Note: the PDK is modified. The flow below ran on IHP SG13G2 with a modified .lib file, in which the cells' delays, pin capacitances and power were randomly rescaled. The results are therefore not those of the original IHP SG13G2. The other PDK files (.lef, .gds, wire RC) are unchanged.

File: src/rtl/instruction_decompose_pkg.sv
// Shared decode definitions: opcodes, ALU op encoding, decomposed-entry layout.
package decode_pkg;

   localparam logic [6:0] OPC_OP     = 7'b0110011;
   localparam logic [6:0] OPC_OP_IMM = 7'b0010011;
   localparam logic [6:0] OPC_LUI    = 7'b0110111;
   localparam logic [6:0] OPC_AUIPC  = 7'b0010111;

   typedef enum logic [5:0] {
      OP_ADD    = 6'd0,
      OP_SUB    = 6'd1,
      OP_SLL    = 6'd2,
      OP_SLT    = 6'd3,
      OP_SLTU   = 6'd4,
      OP_XOR    = 6'd5,
      OP_SRL    = 6'd6,
      OP_SRA    = 6'd7,
      OP_OR     = 6'd8,
      OP_AND    = 6'd9,
      OP_MUL    = 6'd16,
      OP_MULH   = 6'd17,
      OP_MULHSU = 6'd18,
      OP_MULHU  = 6'd19,
      OP_DIV    = 6'd20,
      OP_DIVU   = 6'd21,
      OP_REM    = 6'd22,
      OP_REMU   = 6'd23
   } alu_op_e;

   localparam int unsigned DI_W         = 83;
   localparam int unsigned DI_OP_LSB    = 77;
   localparam int unsigned DI_OPND1_LSB = 45;
   localparam int unsigned DI_OPND2_LSB = 13;
   localparam int unsigned DI_RDY1      = 12;
   localparam int unsigned DI_RDY2      = 11;
   localparam int unsigned DI_TAG1_LSB  = 6;
   localparam int unsigned DI_TAG2_LSB  = 1;
   localparam int unsigned DI_WB        = 0;

   // funct3 -> ALU op for the base integer group (funct7 = 0000000)
   function automatic alu_op_e base_op(input logic [2:0] f3);
      case (f3)
         3'b000:  return OP_ADD;
         3'b001:  return OP_SLL;
         3'b010:  return OP_SLT;
         3'b011:  return OP_SLTU;
         3'b100:  return OP_XOR;
         3'b101:  return OP_SRL;
         3'b110:  return OP_OR;
         default: return OP_AND;
      endcase
   endfunction

   function automatic logic [DI_W-1:0] pack_entry(
      input alu_op_e     op,
      input logic [31:0] opnd1,
      input logic [31:0] opnd2,
      input logic        rdy1,
      input logic        rdy2,
      input logic [4:0]  tag1,
      input logic [4:0]  tag2,
      input logic        wb
   );
      logic [DI_W-1:0] e;
      e = '0;
      e[DI_OP_LSB    +: 6]  = op;
      e[DI_OPND1_LSB +: 32] = opnd1;
      e[DI_OPND2_LSB +: 32] = opnd2;
      e[DI_RDY1]            = rdy1;
      e[DI_RDY2]            = rdy2;
      e[DI_TAG1_LSB  +: 5]  = tag1;
      e[DI_TAG2_LSB  +: 5]  = tag2;
      e[DI_WB]              = wb;
      return e;
   endfunction

endpackage

File: src/rtl/instruction_decompose_operand_select.sv
// Resolves one register source: x0, committed regfile value, forwarding bus, or wait on tag.
module operand_select
   import decode_pkg::*;
(
   input  logic [4:0]  addr_i,
   input  logic [31:0] reg_val_i,
   input  logic        valid_i,
   input  logic [31:0] fwd_i,
   input  logic [4:0]  fwd_addr_i,
   output logic [31:0] value_o,
   output logic        ready_o,
   output logic [4:0]  tag_o
);

   // Regfile data wins over the forwarding bus; an unresolved source waits on its tag.
   always_comb begin
      value_o = '0;
      ready_o = 1'b0;
      tag_o   = addr_i;
      if (addr_i == 5'd0) begin
         ready_o = 1'b1;
      end else if (valid_i) begin
         value_o = reg_val_i;
         ready_o = 1'b1;
      end else if (fwd_addr_i == addr_i) begin
         value_o = fwd_i;
         ready_o = 1'b1;
      end
   end

endmodule

File: src/rtl/instruction_decompose.sv
// Decode stage: splits one RV32IM instruction into a registered rename/RS entry.
module instruction_decompose
   import decode_pkg::*;
(
   input  logic          clk,
   input  logic          rst_n,
   input  logic [31:0]   inst,
   input  logic [31:0]   s1,
   input  logic [31:0]   s2,
   input  logic          rs1_valid,
   input  logic          rs2_valid,
   input  logic [31:0]   pc,
   input  logic [31:0]   forwarding,
   input  logic [4:0]    forwarding_addr,
   output logic          map_en,
   output logic [4:0]    rs1,
   output logic [4:0]    rs2,
   output logic [4:0]    rd,
   output logic [82:0]   decomposed_inst,
   output logic          error
);

   logic [6:0]      opcode;
   logic [2:0]      f3;
   logic [6:0]      f7;
   logic [31:0]     v1, v2;
   logic            r1, r2;
   logic [4:0]      t1, t2;
   logic            legal;
   alu_op_e         op;
   logic [31:0]     opnd1, opnd2;
   logic            rdy1, rdy2;

   logic            map_en_d, map_en_q;
   logic [4:0]      rd_d, rd_q;
   logic [DI_W-1:0] entry_d, entry_q;
   logic            error_d, error_q;

   assign opcode = inst[6:0];
   assign f3     = inst[14:12];
   assign f7     = inst[31:25];

   // Source read addresses; unused sources read x0 so their tags also come out 0.
   always_comb begin
      rs1 = inst[19:15];
      rs2 = inst[24:20];
      if (opcode == OPC_LUI || opcode == OPC_AUIPC) begin
         rs1 = '0;
         rs2 = '0;
      end else if (opcode == OPC_OP_IMM) begin
         rs2 = '0;
      end
   end

   operand_select u_sel1 (
      .addr_i     (rs1),
      .reg_val_i  (s1),
      .valid_i    (rs1_valid),
      .fwd_i      (forwarding),
      .fwd_addr_i (forwarding_addr),
      .value_o    (v1),
      .ready_o    (r1),
      .tag_o      (t1)
   );

   operand_select u_sel2 (
      .addr_i     (rs2),
      .reg_val_i  (s2),
      .valid_i    (rs2_valid),
      .fwd_i      (forwarding),
      .fwd_addr_i (forwarding_addr),
      .value_o    (v2),
      .ready_o    (r2),
      .tag_o      (t2)
   );

   // Opcode/funct decode into ALU op and operand sources.
   always_comb begin
      legal = 1'b0;
      op    = OP_ADD;
      opnd1 = v1;
      opnd2 = v2;
      rdy1  = r1;
      rdy2  = r2;
      case (opcode)
         OPC_OP: begin
            case (f7)
               7'b0000000: begin
                  legal = 1'b1;
                  op    = base_op(f3);
               end
               7'b0100000: begin
                  if (f3 == 3'b000) begin
                     legal = 1'b1;
                     op    = OP_SUB;
                  end else if (f3 == 3'b101) begin
                     legal = 1'b1;
                     op    = OP_SRA;
                  end
               end
               7'b0000001: begin
                  legal = 1'b1;
                  op    = alu_op_e'({3'b010, f3});
               end
               default: legal = 1'b0;
            endcase
         end
         OPC_OP_IMM: begin
            opnd2 = {{20{inst[31]}}, inst[31:20]};
            rdy2  = 1'b1;
            case (f3)
               3'b001: begin
                  opnd2 = {27'd0, inst[24:20]};
                  if (f7 == 7'b0000000) begin
                     legal = 1'b1;
                     op    = OP_SLL;
                  end
               end
               3'b101: begin
                  opnd2 = {27'd0, inst[24:20]};
                  if (f7 == 7'b0000000) begin
                     legal = 1'b1;
                     op    = OP_SRL;
                  end else if (f7 == 7'b0100000) begin
                     legal = 1'b1;
                     op    = OP_SRA;
                  end
               end
               default: begin
                  legal = 1'b1;
                  op    = base_op(f3);
               end
            endcase
         end
         OPC_LUI, OPC_AUIPC: begin
            legal = 1'b1;
            op    = OP_ADD;
            opnd1 = (opcode == OPC_AUIPC) ? pc : '0;
            opnd2 = {inst[31:12], 12'd0};
            rdy1  = 1'b1;
            rdy2  = 1'b1;
         end
         default: legal = 1'b0;
      endcase
   end

   // Next-state values; an illegal instruction produces an all-zero entry.
   always_comb begin
      entry_d  = legal ? pack_entry(op, opnd1, opnd2, rdy1, rdy2, t1, t2, 1'b1) : '0;
      rd_d     = legal ? inst[11:7] : '0;
      map_en_d = legal && (inst[11:7] != 5'd0);
      error_d  = !legal;
   end

   // Output register stage, one-cycle latency.
   always_ff @(posedge clk or negedge rst_n) begin
      if (!rst_n) begin
         map_en_q <= 1'b0;
         rd_q     <= '0;
         entry_q  <= '0;
         error_q  <= 1'b0;
      end else begin
         map_en_q <= map_en_d;
         rd_q     <= rd_d;
         entry_q  <= entry_d;
         error_q  <= error_d;
      end
   end

   assign map_en          = map_en_q;
   assign rd              = rd_q;
   assign decomposed_inst = entry_q;
   assign error           = error_q;

endmodule

File: config.mk
export PLATFORM = ihp-sg13g2
export DESIGN_NAME = instruction_decompose
export DESIGN_NICKNAME = d
export VERILOG_FILES = /design/src/rtl/instruction_decompose_pkg.sv /design/src/rtl/instruction_decompose_operand_select.sv /design/src/rtl/instruction_decompose.sv
export SDC_FILE = /design/constraint.sdc
export NUM_CORES = 1
export LEC_CHECK = 0
export BUFFER_PORTS_ARGS = -buffer_cell sg13g2_buf_4
export CAP_MARGIN = 10
export CORE_ASPECT_RATIO = 0.7
export CORE_MARGIN = 20
export CORE_UTILIZATION = 44
export DETAILED_ROUTE_END_ITERATION = 12
export LIB_FILES = /design/modified/sg13g2_stdcell_typ_1p20V_25C.lib
export PLACE_DENSITY = 0.8
export REMOVE_ABC_BUFFERS = 1
export SETUP_SLACK_MARGIN = 0.4
export SYNTH_ARGS = -nofsm -noshare
export SYNTH_HDL_FRONTEND = slang
export SYNTH_SLANG_ARGS = --single-unit
File: constraint.sdc
create_clock -name clk -period 1.8 [get_ports clk]
set_clock_uncertainty 0.2 [all_clocks]
set_input_delay 0.36 -clock clk [delete_from_list [all_inputs] [get_ports clk]]
set_output_delay 0.36 -clock clk [all_outputs]
set_load 0.005 [all_outputs]
File: ihp-sg13g2_excerpts/config.mk
# From ihp-sg13g2/config.mk (excerpt)
# The design's config.mk overrides what is set with ?=.
export DONT_USE_CELLS += \
sg13g2_lgcp_1 \
sg13g2_sighold \
sg13g2_slgcp_1 \
sg13g2_dfrbp_2
export MIN_ROUTING_LAYER    ?= Metal2
export MAX_ROUTING_LAYER    ?= Metal5
File: ihp-sg13g2_excerpts/tech.lef
# From ihp-sg13g2/lef/sg13g2_tech.lef (excerpt)
LAYER Metal1
  TYPE ROUTING ;
  DIRECTION HORIZONTAL ;
  PITCH 0.42 ;
  WIDTH 0.16 ;
END Metal1
LAYER Metal2
  TYPE ROUTING ;
  DIRECTION VERTICAL ;
  PITCH 0.48 ;
  WIDTH 0.20 ;
END Metal2
LAYER Metal3
  TYPE ROUTING ;
  DIRECTION HORIZONTAL ;
  PITCH 0.42 ;
  WIDTH 0.20 ;
END Metal3
LAYER Metal4
  TYPE ROUTING ;
  DIRECTION VERTICAL ;
  PITCH 0.48 ;
  WIDTH 0.20 ;
END Metal4
LAYER Metal5
  TYPE ROUTING ;
  DIRECTION HORIZONTAL ;
  PITCH 0.42 ;
  WIDTH 0.20 ;
END Metal5
# From ihp-sg13g2/lef/sg13g2_stdcell.lef (excerpt)
SITE CoreSite
  CLASS CORE ;
  SIZE 0.48 BY 3.78 ;
END CoreSite
File: ihp-sg13g2_excerpts/setRC.tcl
# From ihp-sg13g2/setRC.tcl (excerpt)
# kohm/um and pF/um, for estimates until the routed wires are extracted.
set_layer_rc -layer Metal2 -resistance 2.53519E-03 -capacitance 1.69121E-04
set_layer_rc -layer Metal3 -resistance 1.54329E-03 -capacitance 1.82832E-04
set_layer_rc -layer Metal4 -resistance 6.31424E-04 -capacitance 1.66454E-04
set_layer_rc -layer Metal5 -resistance 6.84051E-04 -capacitance 8.57431E-05
set_wire_rc -signal -resistance 2.07259E-03 -capacitance 1.73072E-04
set_wire_rc -clock -resistance 2.48603E-03 -capacitance 1.44812E-04
File: ihp-sg13g2_excerpts/modified/cells.lib
/* Modified .lib (not the original IHP SG13G2 values) */
/* Excerpt of the modified library that the flow read. It holds, for a selection of cell families,
   the type with the most total area after synthesis of the first run. It also covers part of the
   worst setup path after layout of the first run. Some of that path's arcs have their delay table,
   with only the index points near the path's slews and loads. The other tables are samples, cut to
   their first index points. Everything else is left out. */
/* /design/modified/sg13g2_stdcell_typ_1p20V_25C.lib (modified) */
library (sg13g2_stdcell_typ_1p20V_25C) {
  delay_model : table_lookup;
  capacitive_load_unit (1,pf);
  leakage_power_unit : "1pW";
  time_unit : "1ns";
  voltage_unit : "1V";
  input_threshold_pct_fall : 50;
  input_threshold_pct_rise : 50;
  nom_voltage : 1.2;
  output_threshold_pct_fall : 50;
  output_threshold_pct_rise : 50;
  slew_lower_threshold_pct_fall : 20;
  slew_lower_threshold_pct_rise : 20;
  slew_upper_threshold_pct_fall : 80;
  slew_upper_threshold_pct_rise : 80;
  power_lut_template (POWER_7x7ds1) {
    variable_1 : input_transition_time;
    variable_2 : total_output_net_capacitance;
  }
  lu_table_template (TIMING_DELAY_7x7ds1) {
    variable_1 : input_net_transition;
    variable_2 : total_output_net_capacitance;
  }
  power_lut_template (passive_POWER_7x1ds1) {
    variable_1 : input_transition_time;
  }
  cell (sg13g2_a22oi_1) {
    area : 10.8486;
    cell_leakage_power : 159.695;
    pin (Y) {
      direction : "output";
      function : "!((A1*A2)+(B1*B2))";
      timing () {
        related_pin : "A1";
        timing_sense : negative_unate;
        timing_type : combinational;
        cell_rise (TIMING_DELAY_7x7ds1) {
          index_1 ("0.0186, 0.0966, 0.174");
          index_2 ("0.001, 0.0234");
          values ( \
            "0.0427195, 0.146585", \
            "0.0648021, 0.172896", \
            "0.0779339, 0.194797" \
          );
        }
      }
      internal_power () {
        related_pin : "B2";
        rise_power (POWER_7x7ds1) {
          index_1 ("0.0186, 0.0966, 0.174");
          index_2 ("0.001, 0.0234, 0.039");
          values ( \
            "0.00352121, 0.00385371, 0.00383766", \
            "0.00316088, 0.00354602, 0.00362824", \
            "0.00323219, 0.00351961, 0.003508" \
          );
        }
      }
    }
    pin (A1) {
      direction : "input";
      capacitance : 0.00310361;
      rise_capacitance : 0.00308057;
      fall_capacitance : 0.00312665;
    }
    pin (A2) {
      direction : "input";
      capacitance : 0.00309569;
      rise_capacitance : 0.00314706;
      fall_capacitance : 0.00304433;
    }
    pin (B1) {
      direction : "input";
      capacitance : 0.00303787;
      rise_capacitance : 0.00317505;
      fall_capacitance : 0.0029007;
    }
    pin (B2) {
      direction : "input";
      capacitance : 0.00301539;
      rise_capacitance : 0.00307879;
      fall_capacitance : 0.002952;
    }
  }
  cell (sg13g2_and2_1) {
    area : 9.072;
    cell_leakage_power : 165.132;
    pin (X) {
      direction : "output";
      function : "(A*B)";
    }
    pin (A) {
      direction : "input";
      capacitance : 0.00277139;
      rise_capacitance : 0.00277336;
      fall_capacitance : 0.00276941;
    }
    pin (B) {
      direction : "input";
      capacitance : 0.00276437;
      rise_capacitance : 0.00282256;
      fall_capacitance : 0.00270619;
    }
  }
  cell (sg13g2_and2_2) {
    area : 10.8864;
    pin (X) {
      direction : "output";
      function : "(A*B)";
      timing () {
        related_pin : "B";
        timing_sense : positive_unate;
        timing_type : combinational;
        cell_rise (TIMING_DELAY_7x7ds1) {
          index_1 ("0.0186, 0.0966");
          index_2 ("0.001, 0.0468");
          values ( \
            "0.114888, 0.21841", \
            "0.159581, 0.264042" \
          );
        }
      }
    }
    pin (A) {
      direction : "input";
      capacitance : 0.00276712;
      rise_capacitance : 0.00277148;
      fall_capacitance : 0.00276275;
    }
    pin (B) {
      direction : "input";
      capacitance : 0.00278301;
      rise_capacitance : 0.00284644;
      fall_capacitance : 0.00271958;
    }
  }
  cell (sg13g2_buf_16) {
    area : 45.36;
    pin (X) {
      direction : "output";
      function : "A";
      timing () {
        related_pin : "A";
        timing_sense : positive_unate;
        timing_type : combinational;
        cell_rise (TIMING_DELAY_7x7ds1) {
          index_1 ("0.0186, 0.0966, 0.174");
          index_2 ("0.001, 0.3744");
          values ( \
            "0.077238, 0.17932", \
            "0.129182, 0.232911", \
            "0.162876, 0.269387" \
          );
        }
      }
    }
    pin (A) {
      direction : "input";
      capacitance : 0.0182434;
      rise_capacitance : 0.0185493;
      fall_capacitance : 0.0179375;
    }
  }
  cell (sg13g2_buf_2) {
    area : 9.072;
    pin (X) {
      direction : "output";
      function : "A";
      timing () {
        related_pin : "A";
        timing_sense : positive_unate;
        timing_type : combinational;
        cell_fall (TIMING_DELAY_7x7ds1) {
          index_1 ("0.174, 0.3294");
          index_2 ("0.001, 0.0468");
          values ( \
            "0.167231, 0.256552", \
            "0.213671, 0.309557" \
          );
        }
      }
    }
    pin (A) {
      direction : "input";
      capacitance : 0.00280261;
      rise_capacitance : 0.00284941;
      fall_capacitance : 0.00275581;
    }
  }
  cell (sg13g2_buf_8) {
    area : 23.5872;
    cell_leakage_power : 1496.21;
    pin (X) {
      direction : "output";
      function : "A";
    }
    pin (A) {
      direction : "input";
      capacitance : 0.00916538;
      rise_capacitance : 0.00931847;
      fall_capacitance : 0.00901231;
    }
  }
  cell (sg13g2_dfrbpq_1) {
    area : 48.9888;
    cell_leakage_power : 1056.77;
    pin (Q) {
      direction : "output";
      function : "IQ";
      timing () {
        related_pin : "CLK";
        timing_sense : non_unate;
        timing_type : rising_edge;
        cell_rise (TIMING_DELAY_7x7ds1) {
          index_1 ("0.0186, 0.0966, 0.174");
          index_2 ("0.001, 0.0234");
          values ( \
            "0.165691, 0.234849", \
            "0.205516, 0.275284", \
            "0.232725, 0.302365" \
          );
        }
      }
    }
    pin (CLK) {
      direction : "input";
      capacitance : 0.00304665;
      rise_capacitance : 0.00326629;
      fall_capacitance : 0.0027904;
      internal_power () {
        rise_power (passive_POWER_7x1ds1) {
          index_1 ("0.0186, 0.0966");
          values ( \
            "0.0146922, 0.0141785" \
          );
        }
      }
    }
    pin (D) {
      direction : "input";
      capacitance : 0.00156158;
      rise_capacitance : 0.00155048;
      fall_capacitance : 0.00157269;
    }
    pin (RESET_B) {
      direction : "input";
      capacitance : 0.00559533;
      rise_capacitance : 0.00560625;
      fall_capacitance : 0.00558622;
    }
    ff (IQ,IQN) {
      clear : "RESET_B'";
      clocked_on : "CLK";
      next_state : "D";
    }
  }
  cell (sg13g2_inv_1) {
    area : 5.4432;
    cell_leakage_power : 76.2339;
    pin (Y) {
      direction : "output";
      function : "!(A)";
      timing () {
        related_pin : "A";
        timing_sense : negative_unate;
        timing_type : combinational;
        cell_rise (TIMING_DELAY_7x7ds1) {
          index_1 ("0.0186, 0.0966, 0.174");
          index_2 ("0.001, 0.0234, 0.039");
          values ( \
            "0.0222099, 0.0916887, 0.138388", \
            "0.0430201, 0.137569, 0.186129", \
            "0.053416, 0.173912, 0.228136" \
          );
        }
      }
    }
    pin (A) {
      direction : "input";
      capacitance : 0.00283878;
      rise_capacitance : 0.00289001;
      fall_capacitance : 0.00278755;
    }
  }
  cell (sg13g2_nand2_1) {
    area : 7.2576;
    cell_leakage_power : 125.931;
    pin (Y) {
      direction : "output";
      function : "!(A*B)";
    }
    pin (A) {
      direction : "input";
      capacitance : 0.00297251;
      rise_capacitance : 0.00301547;
      fall_capacitance : 0.00292955;
    }
    pin (B) {
      direction : "input";
      capacitance : 0.00306746;
      rise_capacitance : 0.00318891;
      fall_capacitance : 0.00294601;
    }
  }
  cell (sg13g2_nand4_1) {
    area : 10.8864;
    pin (Y) {
      direction : "output";
      function : "!(A*B*C*D)";
      timing () {
        related_pin : "D";
        timing_sense : negative_unate;
        timing_type : combinational;
        cell_fall (TIMING_DELAY_7x7ds1) {
          index_1 ("0.0186, 0.0966");
          index_2 ("0.001, 0.0234");
          values ( \
            "0.0862746, 0.271326", \
            "0.113146, 0.301584" \
          );
        }
      }
    }
    pin (A) {
      direction : "input";
      capacitance : 0.00295716;
      rise_capacitance : 0.00298954;
      fall_capacitance : 0.00292477;
    }
    pin (B) {
      direction : "input";
      capacitance : 0.00310065;
      rise_capacitance : 0.00320019;
      fall_capacitance : 0.0030011;
    }
    pin (C) {
      direction : "input";
      capacitance : 0.00311994;
      rise_capacitance : 0.00323257;
      fall_capacitance : 0.00300731;
    }
    pin (D) {
      direction : "input";
      capacitance : 0.00308932;
      rise_capacitance : 0.00321491;
      fall_capacitance : 0.00296374;
    }
  }
  cell (sg13g2_nor3_1) {
    area : 9.072;
    cell_leakage_power : 156.889;
    pin (Y) {
      direction : "output";
      function : "!(A+B+C)";
      timing () {
        related_pin : "A";
        timing_sense : negative_unate;
        timing_type : combinational;
        cell_rise (TIMING_DELAY_7x7ds1) {
          index_1 ("0.0186, 0.0966");
          index_2 ("0.001, 0.0234");
          values ( \
            "0.0568073, 0.203945", \
            "0.0757316, 0.224208" \
          );
        }
      }
    }
    pin (A) {
      direction : "input";
      capacitance : 0.00358307;
      rise_capacitance : 0.00353445;
      fall_capacitance : 0.00363167;
    }
    pin (B) {
      direction : "input";
      capacitance : 0.00359649;
      rise_capacitance : 0.00358505;
      fall_capacitance : 0.00360794;
    }
    pin (C) {
      direction : "input";
      capacitance : 0.00344952;
      rise_capacitance : 0.00354165;
      fall_capacitance : 0.00335739;
    }
  }
  cell (sg13g2_o21ai_1) {
    area : 9.072;
    cell_leakage_power : 184.894;
    pin (Y) {
      direction : "output";
      function : "!((A1+A2)*B1)";
      timing () {
        related_pin : "A1";
        timing_sense : negative_unate;
        timing_type : combinational;
        cell_rise (TIMING_DELAY_7x7ds1) {
          index_1 ("0.0186, 0.0966, 0.174");
          index_2 ("0.001, 0.0234");
          values ( \
            "0.0755309, 0.252699", \
            "0.107744, 0.289316", \
            "0.128689, 0.320654" \
          );
        }
      }
      internal_power () {
        related_pin : "B1";
        rise_power (POWER_7x7ds1) {
          index_1 ("0.0186, 0.0966");
          index_2 ("0.001, 0.0234, 0.039");
          values ( \
            "0.00336597, 0.0043867, 0.00437155", \
            "0.00306115, 0.00391759, 0.00399504" \
          );
        }
      }
    }
    pin (A1) {
      direction : "input";
      capacitance : 0.00337155;
      rise_capacitance : 0.00346418;
      fall_capacitance : 0.00327892;
    }
    pin (A2) {
      direction : "input";
      capacitance : 0.0033406;
      rise_capacitance : 0.00352754;
      fall_capacitance : 0.00315366;
    }
    pin (B1) {
      direction : "input";
      capacitance : 0.00320963;
      rise_capacitance : 0.00329962;
      fall_capacitance : 0.00311964;
    }
  }
  cell (sg13g2_or4_1) {
    area : 14.5152;
    cell_leakage_power : 132.797;
    pin (X) {
      direction : "output";
      function : "(A+B+C+D)";
      timing () {
        related_pin : "A";
        timing_sense : positive_unate;
        timing_type : combinational;
        cell_rise (TIMING_DELAY_7x7ds1) {
          index_1 ("0.0186, 0.0966");
          index_2 ("0.001, 0.0234");
          values ( \
            "0.063497, 0.12896", \
            "0.103992, 0.169311" \
          );
        }
      }
    }
    pin (A) {
      direction : "input";
      capacitance : 0.00219967;
      rise_capacitance : 0.00221087;
      fall_capacitance : 0.00218848;
    }
    pin (B) {
      direction : "input";
      capacitance : 0.00212258;
      rise_capacitance : 0.00215241;
      fall_capacitance : 0.00209275;
    }
    pin (C) {
      direction : "input";
      capacitance : 0.00209473;
      rise_capacitance : 0.00213806;
      fall_capacitance : 0.00205141;
    }
    pin (D) {
      direction : "input";
      capacitance : 0.00202495;
      rise_capacitance : 0.00211358;
      fall_capacitance : 0.00193631;
    }
  }
  cell (sg13g2_tielo) {
    area : 7.2576;
    cell_leakage_power : 77.5163;
    pin (L_LO) {
      direction : "output";
      function : "0";
    }
  }
  cell (sg13g2_xnor2_1) {
    area : 14.5152;
    cell_leakage_power : 370.057;
    pin (Y) {
      direction : "output";
      function : "!(A^B)";
      timing () {
        related_pin : "A";
        timing_sense : non_unate;
        timing_type : combinational;
        cell_rise (TIMING_DELAY_7x7ds1) {
          index_1 ("0.0186, 0.0966");
          index_2 ("0.001, 0.0234");
          values ( \
            "0.0685391, 0.234883", \
            "0.103242, 0.275415" \
          );
        }
      }
    }
    pin (A) {
      direction : "input";
      capacitance : 0.00567801;
      rise_capacitance : 0.00571153;
      fall_capacitance : 0.00564449;
    }
    pin (B) {
      direction : "input";
      capacitance : 0.00513919;
      rise_capacitance : 0.00516071;
      fall_capacitance : 0.00511768;
    }
  }
}
The following results are with the modified .lib, not the original.
[The excerpt's cells in the synthesized netlist of the first run]
Instances and area
  dfrbpq_1: number 89, total area 4360.0 µm²
  a22oi_1: number 68, total area 737.7 µm²
  o21ai_1: number 72, total area 653.2 µm²
  nor3_1: number 40, total area 362.9 µm²
  nand2_1: number 44, total area 319.3 µm²
  inv_1: number 47, total area 255.8 µm²
  buf_8: number 9, total area 212.3 µm²
  and2_1: number 15, total area 136.1 µm²
  buf_16: number 3, total area 136.1 µm²
  buf_2: number 15, total area 136.1 µm²
  nand4_1: number 10, total area 108.9 µm²
  or4_1: number 3, total area 43.5 µm²
  xnor2_1: number 3, total area 43.5 µm²
  tielo: number 1, total area 7.3 µm²
  types not in the excerpt (19): number 158, total area 1516.8 µm²
  total: number 577, total area 9029.5 µm²

[Slew, load and delay along the final worst setup path of the first run]
Extracted parasitics: loads include the wires, and delays are computed at the effective capacitance, not at the whole load.
Launch
  path kind: input port to output port
  input arrival: 0.3600 ns
Arc by arc
  buf_16: arc A->X, transitions rise->rise, input wire delay 0.0004 ns, input transition 0.0007 ns, load capacitance 0.0112 pF, cell delay 0.0681 ns, output arrival 0.4285 ns
  and2_2: arc B->X, transitions rise->rise, input wire delay 0.0001 ns, input transition 0.0221 ns, load capacitance 0.0168 pF, cell delay 0.1524 ns, output arrival 0.5810 ns
  nand4_1: arc D->Y, transitions rise->fall, input wire delay 0.0003 ns, input transition 0.0670 ns, load capacitance 0.0197 pF, cell delay 0.2591 ns, output arrival 0.8404 ns
  buf_2: arc A->X, transitions fall->fall, input wire delay 0.0004 ns, input transition 0.2523 ns, load capacitance 0.0211 pF, cell delay 0.2311 ns, output arrival 1.0719 ns
  buf_8: arc A->X, transitions fall->fall, input wire delay 0.0003 ns, input transition 0.0704 ns, load capacitance 0.0148 pF, cell delay 0.1278 ns, output arrival 1.2000 ns
  and2_2: arc B->X, transitions fall->fall, input wire delay 0.0003 ns, input transition 0.0315 ns, load capacitance 0.0159 pF, cell delay 0.1357 ns, output arrival 1.3360 ns
  buf_8: arc A->X, transitions fall->fall, input wire delay 0.0003 ns, input transition 0.0519 ns, load capacitance 0.0179 pF, cell delay 0.1171 ns, output arrival 1.4534 ns
At the end point
  data arrival time: 1.4539 ns
  required time: 1.2400 ns
  slack: -0.2139 ns

The following results are with the modified .lib, not the original.
==> results of run 1 <==
## path summary, 6_finish.rpt
check | startpoint | to | slack, ps | depth (start not counted)
max in group asynchronous | rst_n | decomposed_inst[4] | 740 | 3
min in group asynchronous | rst_n | decomposed_inst[12] | 230 | 2
max | inst[1] | rs1[2] | -210 | 7
min | forwarding[5] | decomposed_inst[50] | 40 | 5
## synth_stat cells, types with 10 or more instances
cell / count / area share (%)
a21oi_1: 32 / 3.2
a22oi_1: 68 / 8.2
and2_1: 15 / 1.5
buf_1: 28 / 2.3
buf_2: 15 / 1.5
dfrbpq_1: 89 / 48
inv_1: 47 / 2.8
nand2_1: 44 / 3.5
nand4_1: 10 / 1.2
nor2_1: 21 / 1.7
nor3_1: 40 / 4.0
nor4_1: 33 / 4.0
o21ai_1: 72 / 7.2
## report_power, final
part / switching (W) / internal (W)
Combinational: 0.000391 / 0.000765
Clock: 0.000728 / 0.00186
Sequential: 0.00000522 / 0.00357
## cell families (layout without fill, tap and decap cells)
family,Yosys count,after routing
flip-flops,89,89
buffers and inverters,108,644
other,1,1
AO/OA/AOI/OAI,177,177
AND/OR/NAND/NOR,198,198
XOR/XNOR,4,4
## flip-flops by register name (all words and copies together), names as in the netlist
name	flops
decomposed_inst	82
rd	5
error	1
map_en	1
## routing by layer
| layer | vias up | track usage [%] | share of wire [%] |
|---|---|---|---|
| Metal5 | - | 0 | 0.48 |
| Metal4 | 16 | 1.92 | 10 |
| Metal3 | 649 | 23.8 | 42 |
| Metal2 | 3595 | 39.1 | 47 |
| Metal1 | 3200 | - | - |
## tightest hold or removal path, delay by kind of cell
kind | cells | cell delay (ps)
buf+inv | 2 | 140
compound gates | 2 | 120
simple gates | 1 | 40
## layout make-up
type                       instances  area [um^2]
fill                             534         2220
inverter                          48          276
tie                                1         7.26
clock buffer                      17          749
sequential                        89         4370
clock inverter                     7         38.1
multi-input combinational        379         3730
timing repair buffer             572         8630
## per-stage QoR
| step | utilization [%] | area, um^2 | instances | setup slack [ps] | hold slack [ps] |
|---|---|---|---|---|---|
| detailed placement | 68.9 | 13800 | 935 | -321 | 354 |
| global placement | 68.9 | 13800 | 935 | -276 | 344 |
| CTS | 86.0 | 17200 | 1092 | -68.3 | 1.85 |
| global route | 88.9 | 17800 | 1113 | -237 | 18.0 |
| floorplan | - | 8270 | 517 | -636 | 251 |
| finish | 88.9 | 17800 | 1113 | -214 | 40.6 |
## repair_timing
action / CTS / global route
gates resized for setup: 65 / 52
endpoints found under the hold margin: 75 / 0
endpoints found under the setup margin: 88 / 102
setup buffers: 16 / 21
hold buffers: 117 / 0
pin swaps: 25 / 54
cloned: 0 / 0
==> qor.yml, run 1 <==
floorplan:
  initial_core_util_pct: 45.1
  core_um2: 20000
  fp.dieH_um: 160
  io_pins: 269
  tap_cells: 0
  die_area_um2: 33800
  die_x_um: 211
  rows: 31
route:
  route.metal4.wl_um: 4370
  vias: 7460
  postRouteAntennaNets: 0
  viasPerCell: 6.70
  firstDrtPassIters: 5
  drt-total-wl_um: 43400
  wl_metal2_um: 20400
  drc_errors: 0
  route.metal3.wl_um: 18400
  drt-initial-drc-count: 804
  routedWlPerCell_um: 39.0
synthesis:
  syn_inst: 577
  ys_warn_count: 1
  ys_seq_area_share_pct: 48.3
  synth-compound-area-share_pct: 19.4
  synth_comb_area_leader: "simple AND/OR/NAND/NOR gates"
  synth-seq-cells: 89
  yosys.area_share.xor_xnor_pct: 0.643
  synthMuxAreaShare_pct: 0
  synth-simple-area-share_pct: 20.2
  syn_area_per_cell_um2: 15.7
  synthDistinctLibCells: 33
  synth_ff_type: "dfrbpq_1"
  syn_area_um2: 9030
setup_path:
  arrival_ps: 1450
  cp_slowest_cell: "nand4_1"
  crit_fanout: 3
  crit_buf_inv: 4
  slowest_delay_ps: 260
  crit_chain: "buf_16 -> and2_2 -> nand4_1 -> buf_2 -> buf_8 -> and2_2 -> buf_8"
  crit_family: "buffers and inverters"
  worstSetupEndpointType: "output port"
  required_ps: 1240
  worst_setup_path_start_kind: "primary input"
  critPathKind: "primary input to output port"
clock_network:
  numCtsBuffers: 17
  h-tree-depth: 4
  clockRootBuffer: "buf_8"
  clock_path_buffers: 2
  cts_num_sinks: 89
  cts_tree: "built"
  cts.clk_slew.worst_paths_ps: 50
grt:
  grt_antenna_before_repair: 0
  grt_pass1_vias: 7027
  track_usage_pct: 15.7
  grt_max_degree: 17
  gr-total-overflow: 0
  grt_pass1_wl_um: 58200
sta:
  fin_tns_setup_ps: -5980
  fin_crit_sh_pct: 112
  drv_fanout: 1
  post-route-min-period_ps: 2010
  hold_viol_final: 0
  fmax_mhz: 497
  worstMarginPinSlew_ps: 337
  fin_ws_ps: -214
  finalSetupViolCount: 75
  rsz0062_at_grt: "yes"
  maxSlewViolCount: 0
  slew_headroom_pct: 86.6
status:
  outcome: "finished with violations"
  violations: "max-fanout violations, negative setup slack"
power_and_ir_drop:
  p_per_area_nw_per_um2: 411
  peakVddDrop_mv: 17.9
  power_w: 0.00732
  p_leak_nw: 757
place:
  hpwl_um: 26900
  globalplace.congestion: 0.635
  portBuffers: 267
cells_and_area:
  final_common_cell: "buf_4"
  nNetsFinal: 1277
  drive_above_1_share_pct: 36.6
  diodes: 0
  syn_to_final_growth_pct: 97.1
  final_cell_mix: "buf_4 (254), dlygate4sd3_1 (116), buf_1 (101)"
worst_hold_path:
  min_path_type: "primary input to flip-flop"
job:
  drv_cap: 0
Power figures use the tool's default switching activity.
==> run 2: changes to the inputs <==
--- a/config.mk
+++ b/config.mk
@@ -12,7 +12,8 @@
 export CORE_UTILIZATION = 44
 export DETAILED_ROUTE_END_ITERATION = 12
 export LIB_FILES = /design/modified/sg13g2_stdcell_typ_1p20V_25C.lib
-export PLACE_DENSITY = 0.8
+export PLACE_DENSITY = 0.79
+export RECOVER_POWER = 50
 export REMOVE_ABC_BUFFERS = 1
 export SETUP_SLACK_MARGIN = 0.4
 export SYNTH_ARGS = -nofsm -noshare
The following results are with the modified .lib, not the original.
==> run 2 against run 1 <==
Against the previous run: the flow still finishes with violations (max-fanout violations, negative setup slack); worst setup slack got worse by 97 ps; via count increased by 7.9%; global-route usage increased by 0.35 points; count of clock-buffer cells in the layout unchanged; critical path depth increased by 5; clock power about the same; hold slack improved by 1.8 ps; critical path type is now primary input to flip-flop.
==> qor.yml, run 2 (same netlist as run 1, synthesis figures left out) <==
sta:
  fin_crit_sh_pct: 117
  post-route-min-period_ps: 2110
  drv_fanout: 1
  maxSlewViolCount: 0
  worstMarginPinSlew_ps: 439
  hold_viol_final: 0
  finalSetupViolCount: 76
  rsz0062_at_grt: "yes"
  fmax_mhz: 474
  hold_slack_ps: 42.5
  fin_ws_ps: -311
  slew_headroom_pct: 82.5
grt:
  track_usage_pct: 16.1
  grt_max_degree: 17
  grt_antenna_before_repair: 0
  gr-total-overflow: 0
  grt_pass1_wl_um: 59600
  grt_pass1_vias: 7136
worst_hold_path:
  min_path_type: "primary input to flip-flop"
  worstHoldStart: "forwarding[12]"
cells_and_area:
  final_cell_mix: "buf_4 (250), buf_1 (123), dlygate4sd3_1 (120)"
  final_common_cell: "buf_4"
  final_area_um2: 18100
  diodes: 0
  fill_cells: 441
  nNetsFinal: 1293
  drive_above_1_share_pct: 37.6
  fin_cells: 1129
  largest_register_ffs: 82
  syn_to_final_growth_pct: 101
power_and_ir_drop:
  peakVddDrop_mv: 7.12
  power_w: 0.00738
  p_per_area_nw_per_um2: 407
  p_leak_nw: 758
place:
  portBuffers: 267
  globalplace.congestion: 0.642
  dpl_cell_area_um2: 13600
  hpwl_um: 26900
  dp_cells: 938
route:
  wl_metal2_um: 20800
  drt-total-wl_um: 47900
  viasPerCell: 7.13
  vias: 8052
  drc_errors: 0
  routedWlPerCell_um: 42.4
  route.metal4.wl_um: 6680
  firstDrtPassIters: 5
  drt-initial-drc-count: 1010
  postRouteAntennaNets: 0
  route.metal3.wl_um: 20100
floorplan:
  die_x_um: 211
  tap_cells: 0
  io_pins: 269
  fp.dieH_um: 160
  initial_core_util_pct: 45.1
  die_area_um2: 33800
  core_um2: 20000
  rows: 31
setup_path:
  critPathKind: "primary input to flip-flop"
  startpoint: "inst[1]"
  required_ps: 1920
  worstSetupEndpointType: "flip-flop"
  arrival_ps: 2230
  worst_setup_path_start_kind: "primary input"
  crit_fanout: 4
clock_network:
  cts.clk_slew.worst_paths_ps: 50
  cts_tree: "built"
  numCtsBuffers: 17
  h-tree-depth: 4
  clockRootBuffer: "buf_8"
  clock_path_buffers: 2
  cts_num_sinks: 89
status:
  outcome: "finished with violations"
  violations: "max-fanout violations, negative setup slack"
job:
  drv_cap: 0
## run 2: final timing paths
| kind | end | slack (ps) | cells past startpoint |
|---|---|---|---|
| max in group asynchronous | decomposed_inst[1] | 220 | 3 |
| min in group asynchronous | decomposed_inst[27] | 520 | 2 |
| setup / recovery | decomposed_inst[46] | -310 | 12 |
| hold / removal | decomposed_inst[57] | 40 | 5 |
## run 2: metal layers
layer	share of wire (%)	track usage (%)	vias to the layer above
Metal5	0.84	0.103	-
Metal4	14	2.52	63
Metal3	42	24.5	942
Metal2	43	39.2	3810
Metal1	-	-	3237
## run 2: timing repair
item | CTS | global route
setup buffers | 34 | 13
cloned | 0 | 0
pin swaps | 51 | 33
endpoints found under the setup margin | 88 | 113
endpoints found under the hold margin | 74 | 1
gates resized for setup | 105 | 63
hold buffers | 119 | 1
## run 2: layout make-up
cell class / count / area (um^2) / area share, %
tie: 1 / 7.26 / 0.0400
multi-input combinational: 379 / 3870 / 21.4
timing repair buffer: 588 / 8790 / 48.5
sequential: 89 / 4390 / 24.2
clock inverter: 7 / 38.1 / 0.210
inverter: 48 / 279 / 1.54
clock buffer: 17 / 749 / 4.13
## run 2: through the flow
step	TNS [ps]	util, %	setup WS [ps]
floorplan	-30060	-	-636
global placement	-19770	68.1	-346
detailed placement	-23130	68.1	-433
CTS	-20.6	87.8	-20.6
global route	-13960	90.5	-324
finish	-12740	90.5	-311
## run 2: critical path, cell delays in order
cell,delay (ps)
buf_16,70
and2_1,150
nand4_1,270
buf_1,180
buf_1,100
buf_2,120
a221oi_1,300
buf_8,260
buf_16,130
nor3_1,40
a22oi_1,120
o21ai_1,120
## run 2: power by group
| part | switching [W] | internal (W) | total (W) |
|---|---|---|---|
| clock network | 0.000740 | 0.00186 | 0.00260 |
| logic | 0.000432 | 0.000776 | 0.00121 |
| registers | 0.00000587 | 0.00357 | 0.00357 |
| total | 0.00118 | 0.00620 | 0.00738 |
==> run 3: changes to the inputs <==
--- a/config.mk
+++ b/config.mk
@@ -16,6 +16,7 @@
 export RECOVER_POWER = 50
 export REMOVE_ABC_BUFFERS = 1
 export SETUP_SLACK_MARGIN = 0.4
+export SLEW_MARGIN = 20
 export SYNTH_ARGS = -nofsm -noshare
 export SYNTH_HDL_FRONTEND = slang
 export SYNTH_SLANG_ARGS = --single-unit
==> constraint.sdc (replaced) <==
create_clock -name clk -period 1.87 [get_ports clk]
set_clock_uncertainty 0.2 [all_clocks]
set_input_delay 0.374 -clock clk [delete_from_list [all_inputs] [get_ports clk]]
set_output_delay 0.374 -clock clk [all_outputs]
set_load 0.005 [all_outputs]
The following results are with the modified .lib, not the original.
==> run 3 against run 2 <==
Against the previous run: the run ends with negative hold slack, max-fanout violations, negative setup slack unresolved; cell area fell by 1.6%; sequential share of layout area rose by 0.23 points; critical path depth fell by 5; global-route usage fell by 0.54 points; hold slack got worse by 50 ps; first-iteration DRC count fell by 11%; sequential power fell by 4%; combinational power fell by 7%; routed wire length fell by 4.7%; critical endpoint is now rs2[3].
==> qor.yml, run 3 (same netlist as run 1, synthesis figures left out) <==
grt:
  grt_pass1_wl_um: 58100
  track_usage_pct: 15.5
  grt_antenna_before_repair: 0
  grt_pass1_vias: 6923
  grt_max_degree: 17
  gr-total-overflow: 0
sta:
  drv_fanout: 1
  slew_headroom_pct: 83.5
  finalSetupViolCount: 23
  fin_tns_setup_ps: -860
  rsz0062_at_grt: "yes"
  hold_viol_final: 1
  fin_ws_ps: -119
  post-route-min-period_ps: 1990
  worstMarginPinSlew_ps: 415
  hold_slack_ps: -7.64
  fin_crit_sh_pct: 106
  fmax_mhz: 503
  maxSlewViolCount: 0
setup_path:
  worstSetupEndpointType: "output port"
  critPathKind: "primary input to output port"
  crit_fanout: 3
  worst_setup_path_start_kind: "primary input"
  arrival_ps: 1410
  required_ps: 1300
cells_and_area:
  largest_register_ffs: 82
  diodes: 0
  syn_to_final_growth_pct: 97.6
  final_area_um2: 17800
  nNetsFinal: 1281
  final_core_util_pct: 89.1
  fin_cells: 1117
  drive_above_1_share_pct: 33.8
  final_common_cell: "buf_4"
  final_cell_mix: "buf_4 (234), buf_1 (117), dlygate4sd3_1 (113)"
route:
  vias: 7847
  firstDrtPassIters: 5
  routedWlPerCell_um: 40.9
  viasPerCell: 7.03
  postRouteAntennaNets: 0
  drc_errors: 0
  drt-total-wl_um: 45700
  drt-initial-drc-count: 899
clock_network:
  cts_tree: "built"
  cts_num_sinks: 89
  clockRootBuffer: "buf_8"
  cts.clk_slew.worst_paths_ps: 50
  h-tree-depth: 4
  numCtsBuffers: 17
  clock_path_buffers: 2
place:
  dpl_cell_area_um2: 13600
  globalplace.congestion: 0.635
  dp_cells: 926
  hpwl_um: 26600
  portBuffers: 267
status:
  violations: "negative hold slack, max-fanout violations, negative setup slack"
  outcome: "finished with violations"
worst_hold_path:
  holdPathEnd: "decomposed_inst[28]"
  worstHoldStart: "s2[15]"
  min_path_type: "primary input to flip-flop"
  holdPathStages: 3
power_and_ir_drop:
  peakVddDrop_mv: 7.85
  p_leak_nw: 745
  p_per_area_nw_per_um2: 395
floorplan:
  core_um2: 20000
  fp.dieH_um: 160
  die_area_um2: 33800
  io_pins: 269
  tap_cells: 0
  die_x_um: 211
  rows: 31
  initial_core_util_pct: 45.1
job:
  drv_cap: 0
==> run 3: metrics by stage <==
step | total power, W | setup WS, ps
2_1_floorplan | 0.00366 | -580
4_1_cts | 0.00686 | 11.4
6_report | 0.00705 | -119
3_3_place_gp | 0.00419 | -277
3_5_place_dp | 0.00420 | -363
5_1_grt | 0.00716 | -202
==> run 3: worst max-delay path by stage <==
stage / start / end / slack (ps) / cells after the start
CTS: inst[0] / rs2[3] / 10 / 7
floorplan: inst[6] / decomposed_inst[45] / -580 / 6
finish: inst[0] / rs2[3] / -120 / 7
detailed placement: inst[1] / decomposed_inst[47] / -360 / 10
global route: inst[0] / decomposed_inst[6] / -200 / 15
global placement: inst[1] / decomposed_inst[76] / -280 / 8
==> run 3: final cells by class <==
cell class                 count  area, um^2
tie                            1        7.26
timing repair buffer         576        8540
clock inverter                 7        38.1
sequential                    89        4360
multi-input combinational    379        3870
clock buffer                  17         749
fill                         478        2180
inverter                      48         276
==> run 3: critical path, cell delays in order <==
cell and delay, ps:
buf_16 70, and2_2 140, buf_2 130, nand4_1 220, buf_2 210, and2_2 150
buf_8 110
==> run 3: per-layer routing <==
metal	up-vias	part of all wire, %	global-route usage [%]	routed length [um]
Metal4	38	13	1.39	5930
Metal1	3219	-	-	-
Metal5	-	0.70	0	321
Metal3	838	42	24.4	19200
Metal2	3752	44	38.0	20200
==> run 3: what timing repair did <==
item                       4_1_cts  5_1_grt
resized for setup               70       72
pin swaps                       54       24
hold endpoints to repair        68        2
setup endpoints to repair       84       97
hold buffers                   111        2
setup buffers                   35       19
==> run 3: power by group <==
group / total [W] / internal (W) / switching [W]
clock network: 0.00248 / 0.00179 / 0.000686
registers: 0.00344 / 0.00343 / 0.00000472
logic: 0.00113 / 0.000733 / 0.000399
total: 0.00705 / 0.00596 / 0.00109
